$ cat src/rtl/estacao_reserva_add.sv
// Reservation station for the ADD/SUB unit: captures operands, snoops the CDB for pending tags,
// executes with a fixed latency and holds the result until granted. Optional: ESTACAO_RESERVA_ERRO_EN.
module estacao_reserva_add #(
    parameter logic [2:0] TAG          = 3'd1,
    parameter int         EXEC_LATENCY = 2
) (
    input  logic        Clock,
    input  logic        Reset,
    input  logic        Enable_VQ,
    input  logic [2:0]  Ufop,
    input  logic [15:0] Vj,
    input  logic [15:0] Vk,
    input  logic [2:0]  Qj,
    input  logic [2:0]  Qk,
    input  logic [3:0]  R_target,
    input  logic        CDB_Valid,
    input  logic [2:0]  CDB_Tag,
    input  logic [15:0] CDB_Data,
    input  logic        CDB_Grant,
    output logic        Busy,
    output logic        Result_Valid,
    output logic [2:0]  Result_Tag,
    output logic [15:0] Result_Data,
    output logic [3:0]  Result_Target,
    output logic [1:0]  Estado_dbg
`ifdef ESTACAO_RESERVA_ERRO_EN
    ,
    output logic        Erro_Despacho
`endif
);

    // Handshakes: dispatch is accepted only on an edge where Enable_VQ=1 and Busy=0.
    // Result_Valid and its payload hold steady until an edge samples CDB_Grant=1 in WRITEBACK.

    typedef enum logic [1:0] {
        IDLE      = 2'd0,
        WAIT_OPS  = 2'd1,
        EXEC      = 2'd2,
        WRITEBACK = 2'd3
    } state_t;

    localparam logic [2:0]  OP_SUB     = 3'b010;
    localparam logic [3:0]  CNT_LOAD   = 4'(EXEC_LATENCY - 1);
    localparam logic [15:0] OPER_RESET = 16'hFFF0;

    state_t      state_q, state_d;
    logic [3:0]  cnt_q, cnt_d;
    logic [15:0] vj_q, vj_d;
    logic [15:0] vk_q, vk_d;
    logic [2:0]  qj_q, qj_d;
    logic [2:0]  qk_q, qk_d;
    logic [2:0]  ufop_q, ufop_d;
    logic [3:0]  rtgt_q, rtgt_d;
    logic        res_valid_q, res_valid_d;
    logic [15:0] res_data_q, res_data_d;
    logic [3:0]  res_tgt_q, res_tgt_d;

    logic        cap_hit_j, cap_hit_k;
    logic        wait_hit_j, wait_hit_k;
    logic [2:0]  cap_qj, cap_qk;
    logic [15:0] alu_res;

    // A tag of zero means "value present", so only nonzero tags can match the bus.
    assign cap_hit_j  = CDB_Valid && (Qj != 3'd0) && (CDB_Tag == Qj);
    assign cap_hit_k  = CDB_Valid && (Qk != 3'd0) && (CDB_Tag == Qk);
    assign wait_hit_j = CDB_Valid && (qj_q != 3'd0) && (CDB_Tag == qj_q);
    assign wait_hit_k = CDB_Valid && (qk_q != 3'd0) && (CDB_Tag == qk_q);

    assign cap_qj = cap_hit_j ? 3'd0 : Qj;
    assign cap_qk = cap_hit_k ? 3'd0 : Qk;

    // Every opcode other than SUB executes as ADD.
    assign alu_res = (ufop_q == OP_SUB) ? (vj_q - vk_q) : (vj_q + vk_q);

    always_comb begin
        state_d     = state_q;
        cnt_d       = cnt_q;
        vj_d        = vj_q;
        vk_d        = vk_q;
        qj_d        = qj_q;
        qk_d        = qk_q;
        ufop_d      = ufop_q;
        rtgt_d      = rtgt_q;
        res_valid_d = res_valid_q;
        res_data_d  = res_data_q;
        res_tgt_d   = res_tgt_q;

        case (state_q)
            IDLE: begin
                if (Enable_VQ) begin
                    ufop_d = Ufop;
                    rtgt_d = R_target;
                    vj_d   = cap_hit_j ? CDB_Data : Vj;
                    vk_d   = cap_hit_k ? CDB_Data : Vk;
                    qj_d   = cap_qj;
                    qk_d   = cap_qk;
                    if ((cap_qj == 3'd0) && (cap_qk == 3'd0)) begin
                        state_d = EXEC;
                        cnt_d   = CNT_LOAD;
                    end else begin
                        state_d = WAIT_OPS;
                    end
                end
            end

            WAIT_OPS: begin
                // Leave only once the stored tags are already clear, one edge after the last capture.
                if ((qj_q == 3'd0) && (qk_q == 3'd0)) begin
                    state_d = EXEC;
                    cnt_d   = CNT_LOAD;
                end else begin
                    if (wait_hit_j) begin
                        vj_d = CDB_Data;
                        qj_d = 3'd0;
                    end
                    if (wait_hit_k) begin
                        vk_d = CDB_Data;
                        qk_d = 3'd0;
                    end
                end
            end

            EXEC: begin
                if (cnt_q == 4'd0) begin
                    state_d     = WRITEBACK;
                    res_valid_d = 1'b1;
                    res_data_d  = alu_res;
                    res_tgt_d   = rtgt_q;
                end else begin
                    cnt_d = cnt_q - 4'd1;
                end
            end

            WRITEBACK: begin
                if (CDB_Grant) begin
                    state_d     = IDLE;
                    res_valid_d = 1'b0;
                end
            end

            default: begin
                state_d     = IDLE;
                res_valid_d = 1'b0;
            end
        endcase
    end

    always_ff @(posedge Clock or negedge Reset) begin
        if (!Reset) begin
            state_q     <= IDLE;
            cnt_q       <= 4'd0;
            vj_q        <= OPER_RESET;
            vk_q        <= OPER_RESET;
            qj_q        <= 3'd0;
            qk_q        <= 3'd0;
            ufop_q      <= 3'd0;
            rtgt_q      <= 4'd0;
            res_valid_q <= 1'b0;
            res_data_q  <= 16'h0000;
            res_tgt_q   <= 4'd0;
        end else begin
            state_q     <= state_d;
            cnt_q       <= cnt_d;
            vj_q        <= vj_d;
            vk_q        <= vk_d;
            qj_q        <= qj_d;
            qk_q        <= qk_d;
            ufop_q      <= ufop_d;
            rtgt_q      <= rtgt_d;
            res_valid_q <= res_valid_d;
            res_data_q  <= res_data_d;
            res_tgt_q   <= res_tgt_d;
        end
    end

`ifdef ESTACAO_RESERVA_ERRO_EN
    logic erro_q, erro_d;

    // Sticky flag for a dispatch attempted while the station was occupied.
    always_comb begin
        erro_d = erro_q;
        if (Enable_VQ && (state_q != IDLE)) begin
            erro_d = 1'b1;
        end
    end

    always_ff @(posedge Clock or negedge Reset) begin
        if (!Reset) begin
            erro_q <= 1'b0;
        end else begin
            erro_q <= erro_d;
        end
    end

    assign Erro_Despacho = erro_q;
`endif

    assign Busy          = (state_q != IDLE);
    assign Result_Valid  = res_valid_q;
    assign Result_Tag    = TAG;
    assign Result_Data   = res_data_q;
    assign Result_Target = res_tgt_q;
    assign Estado_dbg    = state_q;

endmodule

$ cat config.mk
export PLATFORM = ihp-sg13g2
export DESIGN_NAME = estacao_reserva_add
export DESIGN_NICKNAME = d
export VERILOG_FILES = /design/src/rtl/estacao_reserva_add.sv
export SDC_FILE = /design/constraint.sdc
export NUM_CORES = 1
export LEC_CHECK = 0
export ABC_AREA = 1
export BUFFER_PORTS_ARGS = -buffer_cell sg13g2_buf_2
export CORE_MARGIN = 18
export CORE_UTILIZATION = 56
export DETAILED_ROUTE_END_ITERATION = 10
export PLACE_DENSITY = 0.88
export RECOVER_POWER = 50
export SYNTH_ARGS = -nofsm -noshare
export SYNTH_HDL_FRONTEND = slang
export SYNTH_SLANG_ARGS = --single-unit
$ cat constraint.sdc
create_clock -name Clock -period 2.1 [get_ports Clock]
set_input_delay 0.105 -clock Clock [delete_from_list [all_inputs] [get_ports Clock]]
set_output_delay 0.105 -clock Clock [all_outputs]
set_load 0.05 [all_outputs]
==> qor.csv, run 1 <==
stage,metric,value,unit
run_status,status,finished with violations,
run_status,violations,"max-fanout violations, negative setup slack",
final_layout,final_common_cell,buf_1,
sta,fmax,411,MHz
sta,setup_viol,5,
final_layout,n_antenna_cell,0,
floorplanning,num_rows,30,
sta,slew_viol_final,0,
global_route,track_usage,0.116,
sta,hold_viol,0,
final_layout,syn_to_final_growth,33.3,%
worst_setup_path,critPathKind,reg2reg,
drt,vias_per_cell,6.50,
sta,layout_setup_ws,-0.336,ns
synth,synth.yosys.seq_area_share,0.458,
worst_hold_path,whs_endpoint,vj_q[5],
worst_setup_path,cp_common_cell,nand3_1,
floorplanning,dieArea,23500,sq um
floorplanning,start_util,0.583,
worst_setup_path,cpMaxStageDelayCell,dfrbpq_2,
worst_setup_path,r2r_setup_slack,-0.34,ns
floorplanning,die_y,153,um
worst_hold_path,hold_start,Vj[5],
synth,avgSynthCellArea,13.9,sq um
clock_tree,clock_latency,0.34,ns
synth,synth_mux_area_frac,0.00706,
synth,yosysWarnings,1,
worst_setup_path,worstReg2RegStart,vk_q[1],
sta,drv_fanout,1,
worst_setup_path,worst_r2r_path_depth,23,
floorplanning,tapCellCount,0,
clock_tree,clk_path_buf_depth,2,
worst_hold_path,hp-class,in2reg,
clock_tree,cts_root_buffer,buf_4,
synth,ys.flop_type,dfrbpq_1,
worst_setup_path,critPathLaunchType,flop,
final_layout,layout.nets,858,
drt,wl_per_cell,27.3,um
global_route,grt_pass1_wl,31200,um
sta,finalCritPeriodShare,1.16,
worst_setup_path,worstPathCellList,inv_4 > nand3_1 > nand2b_2 > nor2_2 > inv_2 > nor2_2 > nand3_1 > nand2_2 > o21ai_1 > inv_1 > a21oi_2 > nor3_2 > inv_1 > nor2_2 > buf_1 > inv_1 > o21ai_1 > xnor2_1 > buf_2 > xnor2_1 > nand3_1 > nand3_1 > nand2_1,
global_route,antenna_found_initial,0,
final_layout,layout_common_cells,"121 x buf_1, 88 x inv_1, 78 x buf_2, 68 x dfrbpq_1",
final_layout,design_area,10300,sq um
worst_setup_path,critPathMaxFanout,3,
placed_design,gp_congestion,0.577,
floorplanning,coreArea,13200,sq um
synth,syn-cell-area,7710,sq um
synth,syn_inst,553,
worst_setup_path,required,2.31,ns
floorplanning,die_w,153,um
drt,drcViolationCount,0,
placed_design,placed_area,8660,sq um
synth,synthSimpleGateAreaFrac,0.207,
floorplanning,ios,96,
synth,ys_seq_elements,72,
global_route,grt_pass1_vias,4632,
worst_setup_path,crit_path_max_incr_delay,0.20,ns
clock_tree,path_clk_slew,0.03,ns
placed_design,portBuffers,92,
synth,synth_comb_area_leader,simple AND/OR/NAND/NOR gates,
drt,postRouteAntennaNets,0,
clock_tree,htree_levels,4,
sta,finClkSkew,0.0107,ns
global_route,grt_max_degree,17,
sta,worst_pin_slew,0.264,ns
drt,first_iter_violations,593,
job,maxCapViolations,0,
sta,slew_headroom,0.895,
global_route,grt_overflow,0,
worst_setup_path,critPathArrivalTime,2.65,ns
synth,yosysUniqueCellTypes,29,
worst_hold_path,holdPathStages,4,
sta,period_minus_slack,2.44,ns
final_layout,fillers,471,
synth,synth_compound_area_frac,0.167,
worst_setup_path,worst_r2r_endpoint,Result_Data[14],
drt,firstDrtPassIters,5,
clock_tree,cts_tree,done,
sta,grt_setup_unrepaired,true,
worst_setup_path,critPathCaptureType,flop,
drt,wl,21700,um
drt,vias,5167,
synth,synth_xor_area_frac,0.0716,
final_layout,drive_gt1_frac,0.187,
clock_tree,cts_sinks,72,
clock_tree,cts-buffers-inserted,17,
placed_design,dp_hpwl,12700,um
-- per-stage QoR --
step / util / setup slack, ns / hold WS (ns) / TNS, ns / cells
after global routing: 0.777 / -0.483 / 0.000669 / -2.69 / 795
after detailed placement: 0.655 / -0.0889 / 0.265 / -0.123 / 664
final: 0.777 / -0.336 / 0.0106 / -1.22 / 795
after CTS: 0.765 / -0.00822 / 0.000235 / -0.00822 / 779
after floorplan: - / 0.195 / 0.202 / 0 / 554
after global placement: 0.655 / 0.00434 / 0.261 / 0 / 664
-- sequential cells by signal (all words and copies together), names as in the netlist --
| register | flops |
|---|---|
| Result_Data | 16 |
| vj_q | 16 |
| vk_q | 16 |
| Result_Target | 4 |
| cnt_q | 4 |
| rtgt_q | 4 |
| qj_q | 3 |
| qk_q | 3 |
| ufop_q | 3 |
| Estado_dbg | 2 |
| Result_Valid | 1 |
-- timing repair --
item,4_1_cts,5_1_grt
gates resized for setup,10,22
setup endpoints to repair,3,13
hold endpoints to repair,31,1
setup buffers,52,25
cloned,0,0
hold buffers,38,1
pin swaps,11,22
-- critical path, delay by kind of cell, from the launching register on --
kind                      cells  cell delay (ns)
AOI/OAI and AO/OA             3             0.30
xor gates and xnor gates      2             0.24
buffers and inverters         7             0.44
DFF                           1             0.20
and+or+nand+nor              11             1.15
-- Yosys cell counts, types with 4 or more instances --
| library cell | number | area, sq um |
|---|---|---|
| nor2_1 | 46 | 334 |
| dfrbpq_1 | 72 | 3530 |
| buf_1 | 21 | 152 |
| a21oi_1 | 61 | 553 |
| nand3_1 | 37 | 336 |
| xor2_1 | 5 | 72.6 |
| xnor2_1 | 33 | 479 |
| a21o_1 | 8 | 102 |
| nand2b_1 | 11 | 99.8 |
| nand2_1 | 63 | 457 |
| a22oi_1 | 7 | 75.9 |
| nor2_2 | 4 | 43.5 |
| inv_1 | 86 | 468 |
| nand2_2 | 21 | 229 |
| o21ai_1 | 55 | 499 |
-- logic make-up (layout without fill, tap and decap cells) --
logic type,Yosys count,in the layout
compound gates,135,135
xor+xnor,38,38
simple gates,191,191
flops,72,72
other cells,2,3
mux,3,3
buf+inv,112,353
-- worst max path at each step --
stage | from | end | slack [ns]
final | vk_q[1] | Result_Data[14] | -0.34
after global routing | vk_q[0] | Result_Data[14] | -0.48
after CTS | vk_q[2] | Result_Data[15] | -0.008
after detailed placement | vk_q[0] | Result_Data[15] | -0.09
after global placement | vk_q[0] | Result_Data[15] | 0.004
after floorplan | ufop_q[2] | Result_Data[15] | 0.19
-- layout make-up --
cell class / instances / area (sq um) / share of cell area
timing repair buffer: 239 / 2240 / 0.218
clock buffer: 17 / 392 / 0.0381
clock inverter: 8 / 43.5 / 0.00424
sequential: 72 / 3530 / 0.344
inverter: 89 / 508 / 0.0495
tie: 3 / 21.8 / 0.00212
multi-input combinational: 367 / 3540 / 0.344
-- routing by layer --
metal,global-route usage,up-vias,wire (um)
Metal5,0,-,29
Metal4,0.00586,10,2750
Metal3,0.155,476,8210
Metal2,0.326,2383,10700
Metal1,-,2298,-
Power of run 1 is left out: the tool's default activity adds up to more than one toggle a clock period on the data nets, which glitch-free logic cannot reach.
==> run 2, diff against run 1 <==
==> constraint.sdc (replaced) <==
create_clock -name Clock -period 2.1 [get_ports Clock]
set_input_delay 0.105 -clock Clock [delete_from_list [all_inputs] [get_ports Clock]]
set_output_delay 0.105 -clock Clock [all_outputs]
set_load 0.02 [all_outputs]
==> run 2 against run 1 <==
Net effect:
- the run still ends with max-fanout violations, negative setup slack unresolved
- clock skew decreased by 0.00070 ns
- setup slack barely moved
- critical endpoint unchanged
- die area unchanged
- sequential share of layout area is essentially flat
- wire length fell by 0.15%
- flip-flop and latch count unchanged
- largest cell class unchanged
- critical path depth is the same
- core utilization barely moved
- non-clock buffer count stayed put
==> qor.csv, run 2 (synthesis gave the netlist of run 1 again) <==
stage,metric,value,unit,change
drt,firstDrtPassIters,5,,unchanged
run_status,violations,"max-fanout violations, negative setup slack",,unchanged
placed_design,gp_congestion,0.577,,unchanged
clock_tree,clk_path_buf_depth,2,,unchanged
clock_tree,path_clk_slew,0.03,ns,about the same
floorplanning,num_rows,30,,unchanged
clock_tree,cts-buffers-inserted,17,,unchanged
floorplanning,dieArea,23500,sq um,unchanged
sta,drv_fanout,1,,unchanged
final_layout,multi_input_area,3540,sq um,unchanged
drt,vias,5168,,"was 5,167"
final_layout,n_antenna_cell,0,,unchanged
floorplanning,tapCellCount,0,,unchanged
final_layout,syn_to_final_growth,33.3,%,about the same
run_status,status,finished with violations,,unchanged
worst_setup_path,critPathMaxFanout,3,,unchanged
job,maxCapViolations,0,,unchanged
worst_setup_path,critPathArrivalTime,2.65,ns,about the same
clock_tree,htree_levels,4,,unchanged
worst_setup_path,required,2.32,ns,was 2.31 ns
sta,finClkSkew,0.00997,ns,was 0.0107 ns
global_route,antenna_found_initial,0,,unchanged
worst_setup_path,critPathCaptureType,flop,,unchanged
clock_tree,cts_sinks,72,,unchanged
global_route,grt_pass1_wl,31200,um,unchanged
worst_setup_path,critPathLaunchType,flop,,unchanged
clock_tree,cts_root_buffer,buf_4,,unchanged
sta,slew_viol_final,0,,unchanged
sta,layout_setup_ws,-0.336,ns,about the same
global_route,track_usage,0.116,,unchanged
sta,fmax,410,MHz,was 411 MHz
drt,vias_per_cell,6.50,,about the same
floorplanning,coreArea,13200,sq um,unchanged
sta,period_minus_slack,2.44,ns,about the same
drt,wl,21700,um,about the same
drt,drcViolationCount,0,,unchanged
sta,grt_setup_unrepaired,true,,unchanged
floorplanning,die_y,153,um,unchanged
floorplanning,start_util,0.583,,unchanged
sta,finalCritPeriodShare,1.16,,about the same
final_layout,regArea,3530,sq um,unchanged
clock_tree,clock_latency,0.34,ns,about the same
final_layout,layout.nets,858,,unchanged
worst_setup_path,critPathKind,reg2reg,,unchanged
final_layout,drive_gt1_frac,0.186,,was 0.187
sta,slew_headroom,0.895,,about the same
final_layout,final_common_cell,buf_1,,unchanged
placed_design,dp_hpwl,12700,um,unchanged
global_route,grt_overflow,0,,unchanged
sta,setup_viol,5,,unchanged
worst_hold_path,hp-class,in2reg,,unchanged
floorplanning,die_w,153,um,unchanged
final_layout,layout_common_cells,"122 x buf_1, 88 x inv_1, 77 x buf_2, 68 x dfrbpq_1",,"was 121 x buf_1, 88 x inv_1, 78 x buf_2, 68 x dfrbpq_1"
placed_design,portBuffers,92,,unchanged
sta,hold_viol,0,,unchanged
global_route,grt_max_degree,17,,unchanged
global_route,grt_pass1_vias,4632,,unchanged
final_layout,fillers,472,,was 471
sta,worst_pin_slew,0.263,ns,was 0.264 ns
floorplanning,ios,96,,unchanged
drt,postRouteAntennaNets,0,,unchanged
drt,wl_per_cell,27.3,um,about the same
clock_tree,cts_tree,done,,unchanged
drt,first_iter_violations,571,,was 593
final_layout,fin_util,0.777,,about the same
run 2: cell count changes in the layout (fill, tap and decap cells not counted):
cell | previous run | this run
buf_1 | 121 | 122
buf_2 | 78 | 77
run 2: cell type report:
cell class / count / share of cell area
Clock buffer: 17 / 0.0382
Clock inverter: 8 / 0.00424
Inverter: 89 / 0.0495
Multi-Input combinational cell: 367 / 0.344
Sequential cell: 72 / 0.344
Tie cell: 3 / 0.00212
Timing Repair Buffer: 239 / 0.218
run 2: worst max-delay path: stages (launching register included):
cell and delay, ns:
dfrbpq_2 0.20, inv_4 0.03, nand3_1 0.11, nand2b_2 0.15, nor2_2 0.11, inv_2 0.05
nor2_2 0.06, nand3_1 0.15, nand2_2 0.08, o21ai_1 0.07, inv_1 0.06, a21oi_2 0.09
nor3_2 0.11, inv_1 0.07, nor2_2 0.09, buf_1 0.09, inv_1 0.03, o21ai_1 0.14
xnor2_1 0.13, buf_2 0.11, xnor2_1 0.11, nand3_1 0.15, nand3_1 0.09, nand2_1 0.05
run 2: per-layer routing:
layer / wire length (um) / GRT usage / vias up
Metal1: - / - / 2299
Metal2: 10600 / 0.326 / 2388
Metal3: 8210 / 0.155 / 472
Metal4: 2830 / 0.00586 / 9
Metal5: 26 / 0 / -
run 2: stage by stage:
stage	worst slack (ns)	hold WS [ns]	TNS, ns	cell area [sq um]	std cells
2_1_floorplan	0.196	0.202	0	7710	554
3_3_place_gp	0.00434	0.261	0	8660	664
3_5_place_dp	-0.0889	0.265	-0.123	8660	664
4_1_cts	-0.00822	0.000235	-0.00822	10100	779
5_1_grt	-0.483	0.000669	-2.73	10300	795
6_report	-0.336	0.0105	-1.24	10300	795
run 2: final timing paths:
check | start | end | slack, ns | depth (start not counted)
max | vk_q[1] | Result_Data[14] | -0.34 | 23
min | Vj[5] | vj_q[5] | 0.01 | 4
max reg2reg | vk_q[1] | Result_Data[14] | -0.34 | 23
min reg2reg | Result_Data[15] | Result_Data[15] | 0.30 | 2
max in group asynchronous | Reset | vk_q[5] | 1.11 | 4
min in group asynchronous | Reset | cnt_q[2] | 0.44 | 2
run 2: timing repair:
action	CTS	global route
endpoints found under the hold margin	31	1
resized for setup	10	22
setup buffers	52	25
pin swaps	11	22
endpoints found under the setup margin	3	13
hold buffers	38	1
Power of run 2 is left out for the same reason.
==> run 3, diff against run 2 <==
Settings changed: RECOVER_POWER 50 to unset.
==> run 3 against run 2 <==
Net effect:
- the flow still finishes with violations (max-fanout violations, negative setup slack)
- critical path depth is the same
- count of clock-buffer cells in the layout is the same
- wire length grew 0.37%
- clock skew grew 0.00078 ns
- first-iteration DRC count shrank 1.8%
- critical path type unchanged
- sequential share of layout area shrank 0.16 points
- die area is the same
- setup slack gained 0.025 ns
==> qor.csv, run 3 (synthesis gave the netlist of run 1 again) <==
stage,metric,value,unit,change
worst_setup_path,critPathKind,reg2reg,,unchanged
final_layout,drive_gt1_frac,0.218,,was 0.186
sta,fmax,415,MHz,was 410 MHz
worst_setup_path,cp_common_cell,nand3_1,,unchanged
floorplanning,die_y,153,um,unchanged
drt,vias_per_cell,6.50,,unchanged
worst_setup_path,critPathLaunchType,flop,,unchanged
run_status,status,finished with violations,,unchanged
worst_setup_path,critPathMaxFanout,3,,unchanged
worst_setup_path,crit_path_max_incr_delay,0.20,ns,about the same
floorplanning,die_w,153,um,unchanged
clock_tree,cts_sinks,72,,unchanged
sta,layout_setup_ws,-0.312,ns,was -0.336 ns
clock_tree,cts_root_buffer,buf_4,,unchanged
final_layout,layout_common_cells,"101 x buf_2, 98 x buf_1, 88 x inv_1, 68 x dfrbpq_1, 59 x a21oi_1",,"was 122 x buf_1, 88 x inv_1, 77 x buf_2, 68 x dfrbpq_1"
clock_tree,htree_levels,4,,unchanged
sta,hold_viol,0,,unchanged
sta,slew_viol_final,0,,unchanged
placed_design,dp_hpwl,12700,um,unchanged
global_route,grt_pass1_vias,4632,,unchanged
final_layout,syn_to_final_growth,33.9,%,was 33.3%
job,maxCapViolations,0,,unchanged
floorplanning,start_util,0.583,,unchanged
sta,worst_pin_slew,0.270,ns,was 0.263 ns
clock_tree,path_clk_slew,0.03,ns,about the same
global_route,grt_overflow,0,,unchanged
worst_setup_path,critPathArrivalTime,2.63,ns,was 2.65 ns
sta,slew_headroom,0.892,,was 0.895
global_route,grt_max_degree,17,,unchanged
worst_setup_path,worstPathCellList,inv_4 > nand3_1 > nand2b_2 > nor2_2 > inv_2 > nor2_2 > nand3_1 > nand2_2 > o21ai_1 > inv_1 > a21oi_2 > nor3_2 > inv_1 > nor2_2 > buf_1 > inv_1 > o21ai_1 > xnor2_1 > buf_2 > xnor2_1 > nand3_1 > nand3_1 > nand2_1,,unchanged
global_route,track_usage,0.116,,unchanged
clock_tree,clk_path_buf_depth,2,,unchanged
drt,wl_per_cell,27.4,um,was 27.3 um
worst_setup_path,cpMaxStageDelayCell,dfrbpq_2,,unchanged
drt,vias,5168,,unchanged
worst_hold_path,hp-class,in2reg,,unchanged
clock_tree,clock_latency,0.34,ns,about the same
floorplanning,dieArea,23500,sq um,unchanged
placed_design,gp_congestion,0.577,,unchanged
clock_tree,cts-buffers-inserted,17,,unchanged
drt,first_iter_violations,561,,was 571
global_route,grt_pass1_wl,31200,um,unchanged
sta,grt_setup_unrepaired,true,,unchanged
final_layout,final_common_cell,buf_2,,was buf_1
worst_setup_path,critPathCaptureType,flop,,unchanged
floorplanning,ios,96,,unchanged
floorplanning,coreArea,13200,sq um,unchanged
drt,firstDrtPassIters,5,,unchanged
global_route,antenna_found_initial,0,,unchanged
floorplanning,num_rows,30,,unchanged
clock_tree,cts_tree,done,,unchanged
drt,postRouteAntennaNets,0,,unchanged
sta,drv_fanout,1,,unchanged
sta,finalCritPeriodShare,1.15,,was 1.16
sta,setup_viol,5,,unchanged
drt,drcViolationCount,0,,unchanged
drt,wl,21800,um,"was 21,700 um"
sta,finClkSkew,0.0107,ns,was 0.00997 ns
placed_design,portBuffers,92,,unchanged
run_status,violations,"max-fanout violations, negative setup slack",,unchanged
worst_setup_path,required,2.31,ns,was 2.32 ns
final_layout,n_antenna_cell,0,,unchanged
sta,period_minus_slack,2.41,ns,was 2.44 ns
final_layout,layout.nets,858,,unchanged
floorplanning,tapCellCount,0,,unchanged
sta,setup_tns,-1.16,ns,was -1.24 ns
run 3: cell types whose count changed in the layout (fill, tap and decap cells not counted):
cell,delta
buf_1,-24
buf_2,+24
nand2_1,-1
nand2_2,+1
run 3: layout make-up:
| type | count | area (sq um) |
|---|---|---|
| Multi-Input combinational cell | 367 | 3540 |
| Sequential cell | 72 | 3530 |
| Fill cell | 459 | 2910 |
| Timing Repair Buffer | 239 | 2280 |
| Inverter | 89 | 508 |
| Clock buffer | 17 | 392 |
| Clock inverter | 8 | 43.5 |
| Tie cell | 3 | 21.8 |
run 3: through the flow:
| stage | utilization | hold WS, ns | std cells | area, sq um | setup WS [ns] |
|---|---|---|---|---|---|
| floorplan | - | 0.202 | 554 | 7710 | 0.196 |
| global placement | 0.655 | 0.261 | 664 | 8660 | 0.00434 |
| detailed placement | 0.655 | 0.265 | 664 | 8660 | -0.0889 |
| CTS | 0.765 | 0.000235 | 779 | 10100 | -0.00822 |
| global route | 0.780 | 0.000669 | 795 | 10300 | -0.483 |
| finish | 0.780 | 0.0131 | 795 | 10300 | -0.312 |
run 3: worst max-delay path, delay by kind of cell, from the launching register on:
family | cells | cell delay (ns)
AOI/OAI and AO/OA | 3 | 0.30
DFF | 1 | 0.20
buffers and inverters | 7 | 0.44
xor gates and xnor gates | 2 | 0.24
and+or+nand+nor | 11 | 1.12
run 3: path summary, 6_finish.rpt:
kind	endpoint	from	slack (ns)	cells past startpoint
setup / recovery	Result_Data[14]	vk_q[1]	-0.31	23
hold / removal	vj_q[5]	Vj[5]	0.01	4
setup reg to reg	Result_Data[14]	vk_q[1]	-0.31	23
hold reg to reg	Result_Data[14]	Result_Data[14]	0.30	2
max in group asynchronous	vk_q[5]	Reset	1.18	4
min in group asynchronous	cnt_q[2]	Reset	0.37	2
run 3: per-layer routing:
metal   global-route usage  vias to the layer above  wire (um)
Metal5                   0                        -         29
Metal4             0.00586                        9       2620
Metal3               0.155                      446       8230
Metal2               0.326                     2413      10900
Metal1                   -                     2300          -
run 3: timing repair:
item / in CTS / in global routing
cloned: 0 / 0
pin swaps: 11 / 22
hold buffers: 38 / 1
hold endpoints to repair: 31 / 1
gates resized for setup: 10 / 22
setup endpoints to repair: 3 / 13
setup buffers: 52 / 25
Power of run 3 is left out for the same reason.
